==> config.mk <==
export PLATFORM = ihp-sg13g2
export DESIGN_NAME = spi_mem_fsm_flat
export DESIGN_NICKNAME = d
export VERILOG_FILES = /design/src/rtl/spi_mem_fsm_if.sv /design/src/rtl/spi_mem_fsm.sv /design/src/flat_wrapper.sv
export SDC_FILE = /design/constraint.sdc
export NUM_CORES = 1
export LEC_CHECK = 0
export BUFFER_PORTS_ARGS = -buffer_cell sg13g2_buf_4
export CORE_AREA = 18 18 81 84
export DETAILED_ROUTE_END_ITERATION = 12
export DIE_AREA = 0 0 99 102
export GPL_TIMING_DRIVEN = 1
export PLACE_DENSITY = 0.41
export SYNTH_ARGS = -nofsm -noshare
export SYNTH_HDL_FRONTEND = slang
export SYNTH_SLANG_ARGS = --single-unit
export TNS_END_PERCENT = 100
==> constraint.sdc <==
create_clock -name clk -period 1.26 [get_ports clk]
set_clock_uncertainty 0.2 [all_clocks]
set_input_delay 0.063 -clock clk [delete_from_list [all_inputs] [get_ports clk]]
set_output_delay 0.063 -clock clk [all_outputs]
set_load 0.005 [all_outputs]
==> src/rtl/spi_mem_fsm_if.sv <==
// SPI memory control bundle: conditioned SPI events in, datapath enables out.
// Latency: none, wires only.
// Backpressure: none; the FSM samples the events every clk cycle.
interface spi_mem_fsm_if;
  logic       cs_n;
  logic       sclk_pos;
  logic       sclk_neg;
  logic       rw_bit;
  logic       addr_we;
  logic       sr_we;
  logic       dm_we;
  logic       miso_buff_en;
  logic [2:0] state_dbg;

  // Event source side: input conditioners and shift register.
  modport master (
    output cs_n, sclk_pos, sclk_neg, rw_bit,
    input  addr_we, sr_we, dm_we, miso_buff_en, state_dbg
  );

  // Control FSM side.
  modport slave (
    input  cs_n, sclk_pos, sclk_neg, rw_bit,
    output addr_we, sr_we, dm_we, miso_buff_en, state_dbg
  );
endinterface

==> src/rtl/spi_mem_fsm.sv <==
// Control FSM for the SPI memory: sequences address latch, shift register, memory and MISO.
// Latency: Moore outputs, 1 cycle from the deciding input event to the enable.
// Backpressure: none; SCLK edge pulses are counted in the cycle they arrive.
module spi_mem_fsm #(
  parameter int ADDR_BITS = 7,
  parameter int DATA_BITS = 8
) (
  input  logic              clk,
  input  logic              rst_n,
  spi_mem_fsm_if.slave      bus
);

  // The counter must reach the longer of the address phase (address + R/W bit) and the data phase.
  localparam int MAX_BITS = ((ADDR_BITS + 1) > DATA_BITS) ? (ADDR_BITS + 1) : DATA_BITS;
  localparam int CNT_W    = $clog2(MAX_BITS + 1);

  // The last counting edge of a phase is the one seen while the counter holds (phase length - 1).
  localparam logic [CNT_W-1:0] ADDR_LAST = CNT_W'(ADDR_BITS);
  localparam logic [CNT_W-1:0] DATA_LAST = CNT_W'(DATA_BITS - 1);

  typedef enum logic [2:0] {
    IDLE        = 3'd0,
    GET_ADDR    = 3'd1,
    GOT_ADDR    = 3'd2,
    READ_LOAD   = 3'd3,
    READ_SHIFT  = 3'd4,
    WRITE_SHIFT = 3'd5,
    WRITE_MEM   = 3'd6,
    DONE        = 3'd7
  } state_t;

  state_t           state_q, state_d;
  logic [CNT_W-1:0] cnt_q, cnt_d;

  // State and bit counter registers.
  always_ff @(posedge clk or negedge rst_n) begin
    if (!rst_n) begin
      state_q <= IDLE;
      cnt_q   <= '0;
    end else begin
      state_q <= state_d;
      cnt_q   <= cnt_d;
    end
  end

  // Next-state and counter update; chip-select release overrides everything.
  always_comb begin
    state_d = state_q;
    cnt_d   = cnt_q;
    if (bus.cs_n) begin
      state_d = IDLE;
    end else begin
      unique case (state_q)
        IDLE: state_d = GET_ADDR;
        GET_ADDR: begin
          if (bus.sclk_pos) begin
            if (cnt_q == ADDR_LAST) state_d = GOT_ADDR;
            else                    cnt_d   = cnt_q + CNT_W'(1);
          end
        end
        GOT_ADDR:  state_d = bus.rw_bit ? READ_LOAD : WRITE_SHIFT;
        READ_LOAD: state_d = READ_SHIFT;
        READ_SHIFT: begin
          if (bus.sclk_neg) begin
            if (cnt_q == DATA_LAST) state_d = DONE;
            else                    cnt_d   = cnt_q + CNT_W'(1);
          end
        end
        WRITE_SHIFT: begin
          if (bus.sclk_pos) begin
            if (cnt_q == DATA_LAST) state_d = WRITE_MEM;
            else                    cnt_d   = cnt_q + CNT_W'(1);
          end
        end
        WRITE_MEM: state_d = DONE;
        DONE:      state_d = DONE;
        default:   state_d = IDLE;
      endcase
    end
    // Every phase starts counting from zero.
    if (state_d != state_q) cnt_d = '0;
  end

  // Moore output decode of the registered state.
  always_comb begin
    bus.addr_we      = 1'b0;
    bus.sr_we        = 1'b0;
    bus.dm_we        = 1'b0;
    bus.miso_buff_en = 1'b0;
    bus.state_dbg    = state_q;
    unique case (state_q)
      GOT_ADDR:   bus.addr_we      = 1'b1;
      READ_LOAD:  bus.sr_we        = 1'b1;
      WRITE_MEM:  bus.dm_we        = 1'b1;
      READ_SHIFT: bus.miso_buff_en = 1'b1;
      default:    ;
    endcase
  end

endmodule

==> src/flat_wrapper.sv <==
// flat-port wrapper written by rule: the top's interface ports become plain ports
module spi_mem_fsm_flat 
#(
  parameter int ADDR_BITS = 7,
  parameter int DATA_BITS = 8
)
  (clk, rst_n, bus_cs_n, bus_sclk_pos, bus_sclk_neg, bus_rw_bit, bus_addr_we, bus_sr_we, bus_dm_we, bus_miso_buff_en, bus_state_dbg);
  spi_mem_fsm_if bus_i ();
  input  logic clk;
  input  logic rst_n;
  input wire logic [$bits(bus_i.cs_n)-1:0] bus_cs_n;
  input wire logic [$bits(bus_i.sclk_pos)-1:0] bus_sclk_pos;
  input wire logic [$bits(bus_i.sclk_neg)-1:0] bus_sclk_neg;
  input wire logic [$bits(bus_i.rw_bit)-1:0] bus_rw_bit;
  output wire logic [$bits(bus_i.addr_we)-1:0] bus_addr_we;
  output wire logic [$bits(bus_i.sr_we)-1:0] bus_sr_we;
  output wire logic [$bits(bus_i.dm_we)-1:0] bus_dm_we;
  output wire logic [$bits(bus_i.miso_buff_en)-1:0] bus_miso_buff_en;
  output wire logic [$bits(bus_i.state_dbg)-1:0] bus_state_dbg;
  assign bus_i.cs_n = bus_cs_n;
  assign bus_i.sclk_pos = bus_sclk_pos;
  assign bus_i.sclk_neg = bus_sclk_neg;
  assign bus_i.rw_bit = bus_rw_bit;
  assign bus_addr_we = bus_i.addr_we;
  assign bus_sr_we = bus_i.sr_we;
  assign bus_dm_we = bus_i.dm_we;
  assign bus_miso_buff_en = bus_i.miso_buff_en;
  assign bus_state_dbg = bus_i.state_dbg;
  spi_mem_fsm #(.ADDR_BITS(ADDR_BITS), .DATA_BITS(DATA_BITS)) u_core (.clk(clk), .rst_n(rst_n), .bus(bus_i));
endmodule
==> ihp-sg13g2_excerpts/config.mk <==
# Excerpt of ihp-sg13g2/config.mk
# A value set with ?= is a default, which the design's own settings replace.
export DONT_USE_CELLS += \
sg13g2_lgcp_1 \
sg13g2_sighold \
sg13g2_slgcp_1 \
sg13g2_dfrbp_2
export CORE_MARGIN ?= 17.5
export PLACE_DENSITY ?= 0.65
export MIN_ROUTING_LAYER    ?= Metal2
export MAX_ROUTING_LAYER    ?= Metal5
==> ihp-sg13g2_excerpts/tech.lef <==
# Excerpt of ihp-sg13g2/lef/sg13g2_tech.lef
LAYER Metal2
  TYPE ROUTING ;
  DIRECTION VERTICAL ;
  PITCH 0.48 ;
  WIDTH 0.20 ;
END Metal2
LAYER Metal3
  TYPE ROUTING ;
  DIRECTION HORIZONTAL ;
  PITCH 0.42 ;
  WIDTH 0.20 ;
END Metal3
LAYER Metal4
  TYPE ROUTING ;
  DIRECTION VERTICAL ;
  PITCH 0.48 ;
  WIDTH 0.20 ;
END Metal4
LAYER Metal5
  TYPE ROUTING ;
  DIRECTION HORIZONTAL ;
  PITCH 0.42 ;
  WIDTH 0.20 ;
END Metal5
# Excerpt of ihp-sg13g2/lef/sg13g2_stdcell.lef
SITE CoreSite
  CLASS CORE ;
  SIZE 0.48 BY 3.78 ;
END CoreSite
==> ihp-sg13g2_excerpts/setRC.tcl <==
# Excerpt of ihp-sg13g2/setRC.tcl
# kohm/um and pF/um, for estimates until the routed wires are extracted.
set_layer_rc -layer Metal2 -resistance 2.53519E-03 -capacitance 1.69121E-04
set_layer_rc -layer Metal3 -resistance 1.54329E-03 -capacitance 1.82832E-04
set_layer_rc -layer Metal4 -resistance 6.31424E-04 -capacitance 1.66454E-04
set_layer_rc -layer Metal5 -resistance 6.84051E-04 -capacitance 8.57431E-05
set_wire_rc -signal -resistance 2.07259E-03 -capacitance 1.73072E-04
set_wire_rc -clock -resistance 2.48603E-03 -capacitance 1.44812E-04
==> ihp-sg13g2_excerpts/cells.lib <==
/* An excerpt, not the whole library; the values are those that the flow read. It holds, for a
   selection of cell families, the type with the most instances after synthesis of the first run.
   Some cells of the worst setup path after layout of the first run are included. Some of that
   path's arcs have their delay table, in full. Of an arc's conditions, only those that set its
   delay on the path are kept. Everything else is left out. */
/* ihp-sg13g2/lib/sg13g2_stdcell_typ_1p20V_25C.lib */
library (sg13g2_stdcell_typ_1p20V_25C) {
  delay_model : table_lookup;
  capacitive_load_unit (1,pf);
  leakage_power_unit : "1pW";
  time_unit : "1ns";
  voltage_unit : "1V";
  input_threshold_pct_fall : 50;
  input_threshold_pct_rise : 50;
  nom_temperature : 25;
  nom_voltage : 1.2;
  output_threshold_pct_fall : 50;
  output_threshold_pct_rise : 50;
  slew_lower_threshold_pct_fall : 20;
  slew_lower_threshold_pct_rise : 20;
  slew_upper_threshold_pct_fall : 80;
  slew_upper_threshold_pct_rise : 80;
  operating_conditions (sg13g2_stdcell_typ_1p20V_25C) {
    process : 1;
    temperature : 25;
    voltage : 1.2;
  }
  lu_table_template (TIMING_DELAY_7x7ds1) {
    variable_1 : input_net_transition;
    variable_2 : total_output_net_capacitance;
  }
  cell (sg13g2_a21oi_1) {
    area : 9.072;
    cell_leakage_power : 114.477;
    pin (Y) {
      direction : "output";
      function : "!((A1*A2)+B1)";
      max_capacitance : 0.3;
    }
    pin (A1) {
      direction : "input";
      capacitance : 0.00301392;
    }
    pin (A2) {
      direction : "input";
      capacitance : 0.00304949;
    }
    pin (B1) {
      direction : "input";
      capacitance : 0.00287829;
    }
  }
  cell (sg13g2_a221oi_1) {
    area : 14.5152;
    pin (Y) {
      direction : "output";
      function : "!((A1*A2)+(B1*B2)+C1)";
      max_capacitance : 0.3;
      timing () {
        related_pin : "A2";
        timing_sense : negative_unate;
        timing_type : combinational;
        when : "(A1 * B1 * !B2 * !C1)";
        cell_rise (TIMING_DELAY_7x7ds1) {
          index_1 ("0.0186, 0.0966, 0.174, 0.3294, 0.6408, 1.263, 2.5074");
          index_2 ("0.001, 0.0234, 0.039, 0.0648, 0.108, 0.18, 0.3");
          values ( \
            "0.118621, 0.318279, 0.455509, 0.682144, 1.06126, 1.69295, 2.74547", \
            "0.148888, 0.349803, 0.48724, 0.714417, 1.09371, 1.72585, 2.77782", \
            "0.16945, 0.373222, 0.510878, 0.738071, 1.11769, 1.74922, 2.80309", \
            "0.200227, 0.415539, 0.554807, 0.782205, 1.16219, 1.79458, 2.84683", \
            "0.241427, 0.486626, 0.633852, 0.867223, 1.24912, 1.88153, 2.93511", \
            "0.2868, 0.592015, 0.759565, 1.01333, 1.41199, 2.05194, 3.10514", \
            "0.339234, 0.742133, 0.949066, 1.24206, 1.68704, 2.36914, 3.44898" \
          );
        }
      }
    }
    pin (A1) {
      direction : "input";
      capacitance : 0.00296655;
    }
    pin (A2) {
      direction : "input";
      capacitance : 0.00300247;
    }
    pin (B1) {
      direction : "input";
      capacitance : 0.00292453;
    }
    pin (B2) {
      direction : "input";
      capacitance : 0.00302059;
    }
    pin (C1) {
      direction : "input";
      capacitance : 0.0028559;
    }
  }
  cell (sg13g2_dfrbpq_1) {
    area : 48.9888;
    cell_leakage_power : 510.516;
    pin (Q) {
      direction : "output";
      function : "IQ";
      max_capacitance : 0.3;
    }
    pin (CLK) {
      direction : "input";
      capacitance : 0.00276968;
    }
    pin (D) {
      direction : "input";
      capacitance : 0.00141962;
    }
    pin (RESET_B) {
      direction : "input";
      capacitance : 0.00508666;
    }
    ff (IQ,IQN) {
      clear : "RESET_B'";
      clocked_on : "CLK";
      next_state : "D";
    }
  }
  cell (sg13g2_nor2_1) {
    area : 7.2576;
    cell_leakage_power : 82.9235;
    pin (Y) {
      direction : "output";
      function : "!(A+B)";
      max_capacitance : 0.3;
    }
    pin (A) {
      direction : "input";
      capacitance : 0.00304068;
    }
    pin (B) {
      direction : "input";
      capacitance : 0.00291906;
    }
  }
  cell (sg13g2_or3_1) {
    area : 12.7008;
    pin (X) {
      direction : "output";
      function : "(A+B+C)";
      max_capacitance : 0.3;
      timing () {
        related_pin : "B";
        timing_sense : positive_unate;
        timing_type : combinational;
        cell_fall (TIMING_DELAY_7x7ds1) {
          index_1 ("0.0186, 0.0966, 0.174, 0.3294, 0.6408, 1.263, 2.5074");
          index_2 ("0.001, 0.0234, 0.039, 0.0648, 0.108, 0.18, 0.3");
          values ( \
            "0.128107, 0.203094, 0.240933, 0.300179, 0.396809, 0.556906, 0.823261", \
            "0.156272, 0.231527, 0.269774, 0.328907, 0.425563, 0.585704, 0.852069", \
            "0.177169, 0.254006, 0.292505, 0.351961, 0.448708, 0.608977, 0.87564", \
            "0.209146, 0.28931, 0.328312, 0.388304, 0.485781, 0.645965, 0.91237", \
            "0.253286, 0.340232, 0.380473, 0.440705, 0.538595, 0.699444, 0.966367", \
            "0.31122, 0.411361, 0.453286, 0.516435, 0.613602, 0.774322, 1.04102", \
            "0.38955, 0.50993, 0.557556, 0.623937, 0.725409, 0.886033, 1.15326" \
          );
        }
      }
    }
    pin (A) {
      direction : "input";
      capacitance : 0.00259423;
    }
    pin (B) {
      direction : "input";
      capacitance : 0.00252763;
    }
    pin (C) {
      direction : "input";
      capacitance : 0.00240308;
    }
  }
}
; ---- Word-level counts from Yosys, hierarchy flattened
; Index checks and enable logic that the tools add are counted.
[totals]
in_bits = 6
word_cells = 39
out_inout_bits = 7
register_bits = 7
[classes]
addsub = 1
n_mux = 19
reduce_logical = 5
n_eq_ne = 12
[op_table]
columns = operator, count
row1 = 3-bit two-way mux, 8
row2 = 3-bit one-hot mux with 7 select lines, 1
row3 = 4-bit two-way mux, 5
row4 = "3-bit equality test, second input constant", 4
row5 = 4-bit one-hot mux with 2 select lines, 1
row6 = "3-bit by 2-bit equality test with 1-bit output, second input constant", 2
row7 = "4-bit by 1-bit adder with 4-bit output, second input constant", 1
row8 = "4-bit by 3-bit equality test with 1-bit output, second input constant", 1
row9 = 1-bit two-way mux, 4
row10 = 4-bit AND reduction, 1
row11 = 2-bit OR reduction, 2
row12 = "3-bit by 1-bit equality test with 1-bit output, second input constant", 1
row13 = 3-bit logical NOT, 1
row14 = "3-bit by 1-bit != test with 1-bit output, second input constant", 1
row15 = "3-bit by 2-bit != test with 1-bit output, second input constant", 1
row16 = 3-bit != test, 1
row17 = 3-bit nonzero test, 1
row18 = "2-bit by 1-bit != test with 1-bit output, second input constant", 1

; ---- Logic depth before layout (Yosys ltp)
; Gate-level depths: netlist of the first run.
[logic_depth]
ltp_word = 8
depth_mapped = 5
mapped_depth_nobuf = 4

; ---- Least setup slack after synthesis of the first run
; No wires, ideal clock.
[synth_path]
path_kind = register to register
start = register u_core.state_q[2] (netlist: u_core.bus.state_dbg[2])
end = register u_core.cnt_q[2]
setup_time_ns = 0.132
stages_incl_launch_ff = 6
n_path_buf = 1
required_ns = 0.928
period_less_slack_ns = 1.184
slack_ns = 0.076
arrival_ns = 0.852
path_cell_list = dfrbpq_1 > buf_8 > nand3b_1 > a221oi_1 > a21o_1 > a22oi_1
[synth_between]
elab_chain_cells = 7
elab_cells_between_ends = 27
cone_classes = 11 x eq/ne / 11 x mux / 5 x reduce/logical
[synth_lines]
columns = element, line
row1 = from (decl), spi_mem_fsm.sv:32  ; state_t state_q, state_d;
row2 = from (signal assigned), spi_mem_fsm.sv:41  ; state_q <= state_d;
row3 = "3-bit equality test, or another cell as far along", spi_mem_fsm.sv:53  ; unique case (state_q)
row4 = "2-bit OR reduction (no source line), or another cell as far along", n/a
row5 = 3-bit one-hot mux with 7 select lines, spi_mem_fsm.sv:53
row6 = 3-bit two-way mux, spi_mem_fsm.sv:50  ; if (bus.cs_n) begin
row7 = 3-bit != test, spi_mem_fsm.sv:81  ; if (state_d != state_q) cnt_d = '0;
row8 = "3-bit by 2-bit != test with 1-bit output (no source line), or another cell as far along", n/a
row9 = 4-bit AND reduction (no source line), n/a
row10 = to (signal assigned), spi_mem_fsm.sv:42  ; cnt_q <= cnt_d;
row11 = to (decl), spi_mem_fsm.sv:33  ; logic [CNT_W-1:0] cnt_q, cnt_d;
; Several ways; a longest one is shown, not always the timed one. The select of a mux whose other input is x is not followed.
; A chain may end at the register's enable or synchronous reset.

; ---- Worst setup path after layout of the first run
[layout_path]
start = register u_core.state_q[1] (netlist: u_core.bus.state_dbg[1])
end = register u_core.cnt_q[1]
; Same word-level chain as after synthesis.

; ---- Cells and area after synthesis of the first run, for the excerpt's cell types
[synth_cell_usage]
columns = cell_type, count, total_area_um2
row1 = dfrbpq_1, 7, 342.9
row2 = a21oi_1, 7, 63.5
row3 = nor2_1, 7, 50.8
row4 = a221oi_1, 4, 58.1
row5 = or3_1, 2, 25.4
row6 = types not in the excerpt (15), 27, 263.0
row7 = total, 54, 803.7

; ---- Worst setup path after layout of the first run, arc by arc
; With extracted wires. A load is pins plus wire; the timer also models wire resistance, so a delay can differ from the table's value at that load.
[layout_launch]
path_kind = register to register
launch_clock_arrival_ns = 0.1549
[layout_arcs]
columns = cell_type, pins, edges, wire_delay_in_ns, in_slew_ns, fanout, load_pF, arc_delay_ns, out_arrival_ns
row1 = dfrbpq_2, CLK -> Q, rise -> fall, 0.0000, 0.0536, 7, 0.0321, 0.2255, 0.3804
row2 = buf_1, A -> X, fall -> fall, 0.0007, 0.0617, 2, 0.0079, 0.0879, 0.4690
row3 = or3_1, B -> X, fall -> fall, 0.0000, 0.0343, 1, 0.0042, 0.1444, 0.6135
row4 = a21oi_1, A2 -> Y, fall -> rise, 0.0000, 0.0369, 1, 0.0039, 0.0786, 0.6922
row5 = a221oi_1, C1 -> Y, rise -> fall, 0.0000, 0.0612, 1, 0.0048, 0.0496, 0.7418
row6 = buf_2, A -> X, fall -> fall, 0.0000, 0.0886, 4, 0.0191, 0.1182, 0.8601
row7 = a221oi_1, A2 -> Y, fall -> rise, 0.0003, 0.0426, 1, 0.0029, 0.1450, 1.0054
[layout_path_end]
arrival_ns = 1.0054
required_ns = 1.0685
slack_ns = 0.0631

==> run metrics, run 1 <==
CTS H-tree depth 1; initial antenna violation count 0; Leakage 181.5 nW; post-route ant nets 0; DP HPWL about 1400 um; Slowest cell on crit path dfrbpq_2; Finished Layout Cells 86; Clk Tree Root Cell buf_2; GRT Total Usage approximately 2.8%; Min-Delay Path Class input port to flip-flop; Storage cell area 346.6 sq um; proportion of layout cells with a drive suffix above 1 between 20% and 30%; crit path kind flip-flop to flip-flop; routed wire length between 1500 and 2000 um; Clk Latency, worst-skew pair 150 ps; # IOs 13; f_max around 0.84 GHz; crit path from u_core.bus.state_dbg[1]; WP data required 1070 ps; largest net degree at the start of global routing 9; Die W between 90 and 100 um; Num CTS Buffers 3; max-cap viol count 0; Routability Congestion around 0.45; relative slew slack around 95%; synth unique cells 20; Layout fillers around 280; WP buf/inv 2; Port Buf Inserts 12; FF-to-FF Start u_core.bus.state_dbg[1]; period utilization between 90% and 100%; status complete, no violations; vias in the first global route about 500; wire per inst roughly 22 um; initial core utilization ~20%; Power per Cell Area 394.4 nW/um^2; CTS tree built; YS warnings 1; DR pass1 iterations 4; worst-path cell chain buf_1 -> or3_1 -> a21oi_1 -> a221oi_1 -> buf_2 -> a221oi_1; Area Growth Syn to Fin 45.37%; Total Die Area a little over 10,000 sq um; clock slew at reported path FFs 50 ps; max incr delay on CP 230 ps; clk sinks 7; Max clock buf depth 2; drt first-iter violations 20; Final Hold Vio Count 0; drt via density approximately 5.6; Slew @ Worst Pin ~130 ps; row count 17; # Taps 0; core area about 4000 sq um; GRT overflow 0; CP startpoint kind flip-flop; maximum vdd drop 1.066 mV; max-fanout violation count 0; Critical Path Fanout Max 7; #FFs+latches synth 7; Period minus WS final 1197 ps; ant diodes 0; CP top delay family compound AO/OA/AOI/OAI gates; CP arrival about 1000 ps; placed insts between 70 and 80; Finished Core Util between 20 and 30%; Syn Nets 60; area occupied by multi-input gates 420.9 sq um; critical path capture point type flip-flop; Syn Inst Count 54; vias slightly below 500; Post-Syn Area around 800 sq um; Syn Area/Cell roughly 15 sq um; first-pass GRT wire length 2980 um; hold_sp bus_sclk_pos; sequential share of the synthesized area between 40% and 50%; most frequent CP cell a221oi_1; final setup fails 0; NumNets Final 93; Die Y 102 um; Slew Viols, Final 0; DRC violations left 0
power by group:
part,switching [W],internal [W]
logic,0.0000196,0.0000302
registers,0.00000315,0.000304
clock network,0.0000539,0.0000494
total,0.0000767,0.000384
cell usage in the layout (no fill, tap or decap):
master / count
a21oi_1: 7
buf_1: 10
a21o_1: 1
dlygate4sd3_1: 5
dfrbpq_1: 5
a22oi_1: 2
nor4_1: 1
nand2b_2: 1
and2_1: 2
nand2_1: 4
and3_1: 2
dfrbpq_2: 2
nor2b_1: 2
inv_1: 5
or2_1: 1
xnor2_1: 1
buf_4: 12
buf_2: 5
o21ai_1: 1
nand3b_1: 1
nand2b_1: 2
or3_1: 2
nor2_1: 7
a221oi_1: 4
nand3_1: 1
synth_stat cells:
cell type / number / area share (%)
nor2b_1: 2 / 2.3
nand2_1: 4 / 3.6
a21oi_1: 7 / 7.9
nand2b_1: 3 / 3.4
nor2_1: 7 / 6.3
o21ai_1: 1 / 1.1
nand3_1: 1 / 1.1
or2_1: 1 / 1.1
a21o_1: 1 / 1.6
and3_1: 2 / 3.2
nor4_1: 1 / 1.4
and2_1: 2 / 2.3
dfrbpq_1: 7 / 43
nand3b_1: 1 / 1.6
xnor2_1: 1 / 1.8
inv_1: 4 / 2.7
a221oi_1: 4 / 7.2
or3_1: 2 / 3.2
a22oi_1: 2 / 2.7
buf_8: 1 / 2.9
through the flow:
step	power, W	setup TNS (ps)	setup slack, ps	cell area, sq um	hold slack (ps)
2_1_floorplan	0.0003266	0	76.04	803.8	-81.15
3_3_place_gp	0.0003482	0	54.11	997.9	34.13
3_5_place_dp	0.0003472	0	69.07	997.9	31.73
4_1_cts	0.0004593	0	17.22	1112	57.99
5_1_grt	0.0004807	-7.584	-7.584	1168	68.79
6_report	0.0004608	0	63.09	1168	55.58
kinds of logic after synthesis:
kind of cell,synth area share (%)
compound gates,20.53
xor+xnor,1.806
simple gates,29.35
flops,42.67
buf+inv,5.644
final cells by class:
cell class / count / share of cell area [%]
multi-input combinational: 42 / 36.02
sequential: 7 / 29.66
timing repair buffer: 29 / 29.66
clock buffer: 3 / 2.329
inverter: 4 / 1.863
clock inverter: 1 / 0.4658
flip-flops by register name, indices dropped and copies added (netlist names):
signal,flops
u_core.cnt_q,4
u_core.bus.state_dbg,3
tightest hold or removal path: stages:
cell and delay, ps:
buf_4 60, nand2_1 60, a21oi_1 70, a22oi_1 80, nor2_1 40
metal layers:
metal / wire (um) / global-route usage [%] / share of wire, %
Metal2: 1140 / 7.569 / 61
Metal3: 718 / 3.828 / 38
Metal4: 18 / 0 / 0.96
Metal5: 0 / 0 / 0
repair_timing:
item                                   in CTS  in global routing
setup buffers                               0                  6
gates resized for setup                     0                  3
setup endpoints to repair                   0                  4
hold buffers                                5                  0
endpoints found under the hold margin      10                  0
worst paths after layout:
check                                          end  cells past startpoint  slack (ps)
min reg2reg                        u_core.cnt_q[3]                      2          90
min in group asynchronous  u_core.bus.state_dbg[1]                      2         290
max reg2reg                        u_core.cnt_q[1]                      6          60
max in group asynchronous          u_core.cnt_q[2]                      2         540
max                                u_core.cnt_q[1]                      6          60
min                        u_core.bus.state_dbg[1]                      5          60
(Power assumes the default switching activity.)
==> run 2: changes to the inputs <==
ABC_CLOCK_PERIOD_IN_PS = 1260   (was not set)
BUFFER_PORTS_ARGS = not set   (was -buffer_cell sg13g2_buf_4)
CORE_AREA = 35 35 98 101   (was 18 18 81 84)
DIE_AREA = 0 0 133 136   (was 0 0 99 102)
DONT_BUFFER_PORTS = 1   (was not set)
PLACE_DENSITY = 0.37   (was 0.41)
==> run metrics, run 2 (same netlist as run 1, synthesis figures left out) <==
drt first-iter violations 34 (+70%); CP startpoint kind input port; Comb pwr share 7.8% (-3.0 points); Slew @ Worst Pin 307.5 ps (+176.3 ps); sw frac 16.73% (+0.088 points); global-route track usage on Metal2 3.753% (-3.8 points); DP HPWL 1541 um (+7.8%); critical path capture point type flip-flop; row count 16 (-1); ant diodes 0 (unchanged); crit path kind input port to flip-flop; proportion of layout cells with a drive suffix above 1 8.824% (-14 points); Clk Latency, worst-skew pair 150 ps (about the same); vias 416 (-14%); worst-path cell chain dlygate4sd3_1 -> or2_1 -> a221oi_1 -> a21o_1 -> a22oi_1; Metal3 Use GR 2.541% (-1.3 points); Slowest cell on crit path dlygate4sd3_1; Routability Congestion 0.4554 (+0.89%); f_max 0.8217 GHz (-1.6%); clk sinks 7 (unchanged); period utilization 96.58% (+1.6 points); GRT overflow 0 (unchanged); Total Die Area 18,090 sq um (+79%); Metal4 GRT Util 0% (unchanged); switching pwr 0.00007490 W (-2.3%); Num CTS Buffers 3 (unchanged); Pint 0.0003727 W (-2.9%); vias in the first global route 421 (-14%); max-fanout violation count 0 (unchanged); routed wire length 1919 um (+2.3%); Period minus WS final 1217 ps (+20.05 ps); Die W 133 um (+34%); largest net degree at the start of global routing 8 (-1); Layout fillers 279 (-1.1%); CTS H-tree depth 1 (unchanged); Min-Delay Path Class input port to flip-flop; max-cap viol count 0 (unchanged); GRT Total Usage 1.539% (-1.2 points); global routing's busiest layer Metal2; Critical Path Fanout Max 5 (-2); relative slew slack 87.74% (-7.0 points); core area 3803 sq um (-5.2%); NumNets Final 75 (-19%); wire per inst 28.22 um (+29%); status complete, no violations; DRC violations left 0 (unchanged); Clk Tree Root Cell buf_2; max reg flops 4 (unchanged); total negative slack 0 ps (unchanged); WP data required 1080 ps (about the same); Post-CTS Setup Bufs 0 (unchanged); most frequent cells in the layout nor2_1, a21oi_1, buf_1; CTS tree built; Die Y 136 um (+33%); Slew Viols, Final 0 (unchanged); register share of total power 68.7% (+2.0 points); initial core utilization 21.14% (+1.1 points); RSZ-0062 raised after global routing false; DR pass1 iterations 3 (-1); final setup fails 0 (unchanged); clock slew at reported path FFs 50 ps (about the same); Area Growth Syn to Fin 17.61%; max incr delay on CP 420 ps (+190 ps); drt via density 6.118 (+9.4%); most flop-heavy register u_core.cnt_q; Final Hold Vio Count 0 (unchanged); CP arrival 1040 ps (+30 ps); clock network power share 23.5% (+1.0 points); Port Buf Inserts 0 (-12); Leakage 179.5 nW (-1.1%); initial antenna violation count 0 (unchanged); # Taps 0 (unchanged); Power per Cell Area 473.6 nW/um^2 (+20%); post-route ant nets 0 (unchanged); # IOs 13 (unchanged); Finished Core Util 24.86% (-4.3 points); first-pass GRT wire length 2944 um (-1.2%); maximum vdd drop 4.551 mV (+330%); Max clock buf depth 2 (unchanged)
[run 2: worst max-delay path, delay by kind of cell]
kind / cells / cell delay (ps)
buffers and inverters: 1 / 420
AOI/OAI and AO/OA: 3 / 410
and+or+nand+nor: 1 / 140
[run 2: metrics by stage]
step	cell area [sq um]	total power (W)	hold slack, ps	cells	worst slack (ps)
finish	945.3	0.0004477	12.22	68	43.04
global placement	823.7	0.0003331	-73.26	59	55.97
detailed placement	823.7	0.0003322	-71.46	59	68.90
CTS	938.0	0.0004498	15.22	68	36.46
global route	945.3	0.0004636	32.69	68	8.770
floorplan	803.8	0.0003266	-81.15	54	76.04
[run 2: worst paths after layout]
kind | end | slack, ps | startpoint | depth (start not counted)
setup / recovery | u_core.cnt_q[2] | 40 | bus_cs_n | 5
hold / removal | u_core.cnt_q[2] | 10 | bus_sclk_neg | 4
setup reg to reg | u_core.cnt_q[2] | 90 | u_core.bus.state_dbg[0] | 4
hold reg to reg | u_core.cnt_q[3] | 100 | u_core.cnt_q[3] | 2
max in group asynchronous | u_core.bus.state_dbg[1] | 460 | rst_n | 1
min in group asynchronous | u_core.bus.state_dbg[2] | 370 | rst_n | 1
[run 2: repair_timing]
action / CTS / global route
gates resized for setup: 0 / 3
endpoints found under the setup margin: 0 / 3
hold buffers: 5 / 0
endpoints found under the hold margin: 14 / 0
[run 2: power by group through the flow]
stage	logic (W)	clock network, W	registers, W
4_1_cts	0.0000351	0.000108	0.000306
3_3_place_gp	0.0000217	0	0.000311
3_5_place_dp	0.0000209	0	0.000311
2_1_floorplan	0.0000160	0	0.000311
6_report	0.0000351	0.000105	0.000307
5_1_grt	0.0000390	0.000117	0.000308
[run 2: cell type report]
type | instances | area [sq um] | area share (%)
Clock buffer | 3 | 27.22 | 2.879
Clock inverter | 1 | 5.443 | 0.5758
Inverter | 4 | 21.77 | 2.303
Multi-Input combinational cell | 42 | 419.1 | 44.34
Sequential cell | 7 | 346.6 | 36.66
Timing Repair Buffer | 11 | 125.2 | 13.24
[run 2: routing by layer]
layer,wire [um],up-vias
Metal5,0,-
Metal4,0,0
Metal3,809,0
Metal2,1110,192
Metal1,-,224
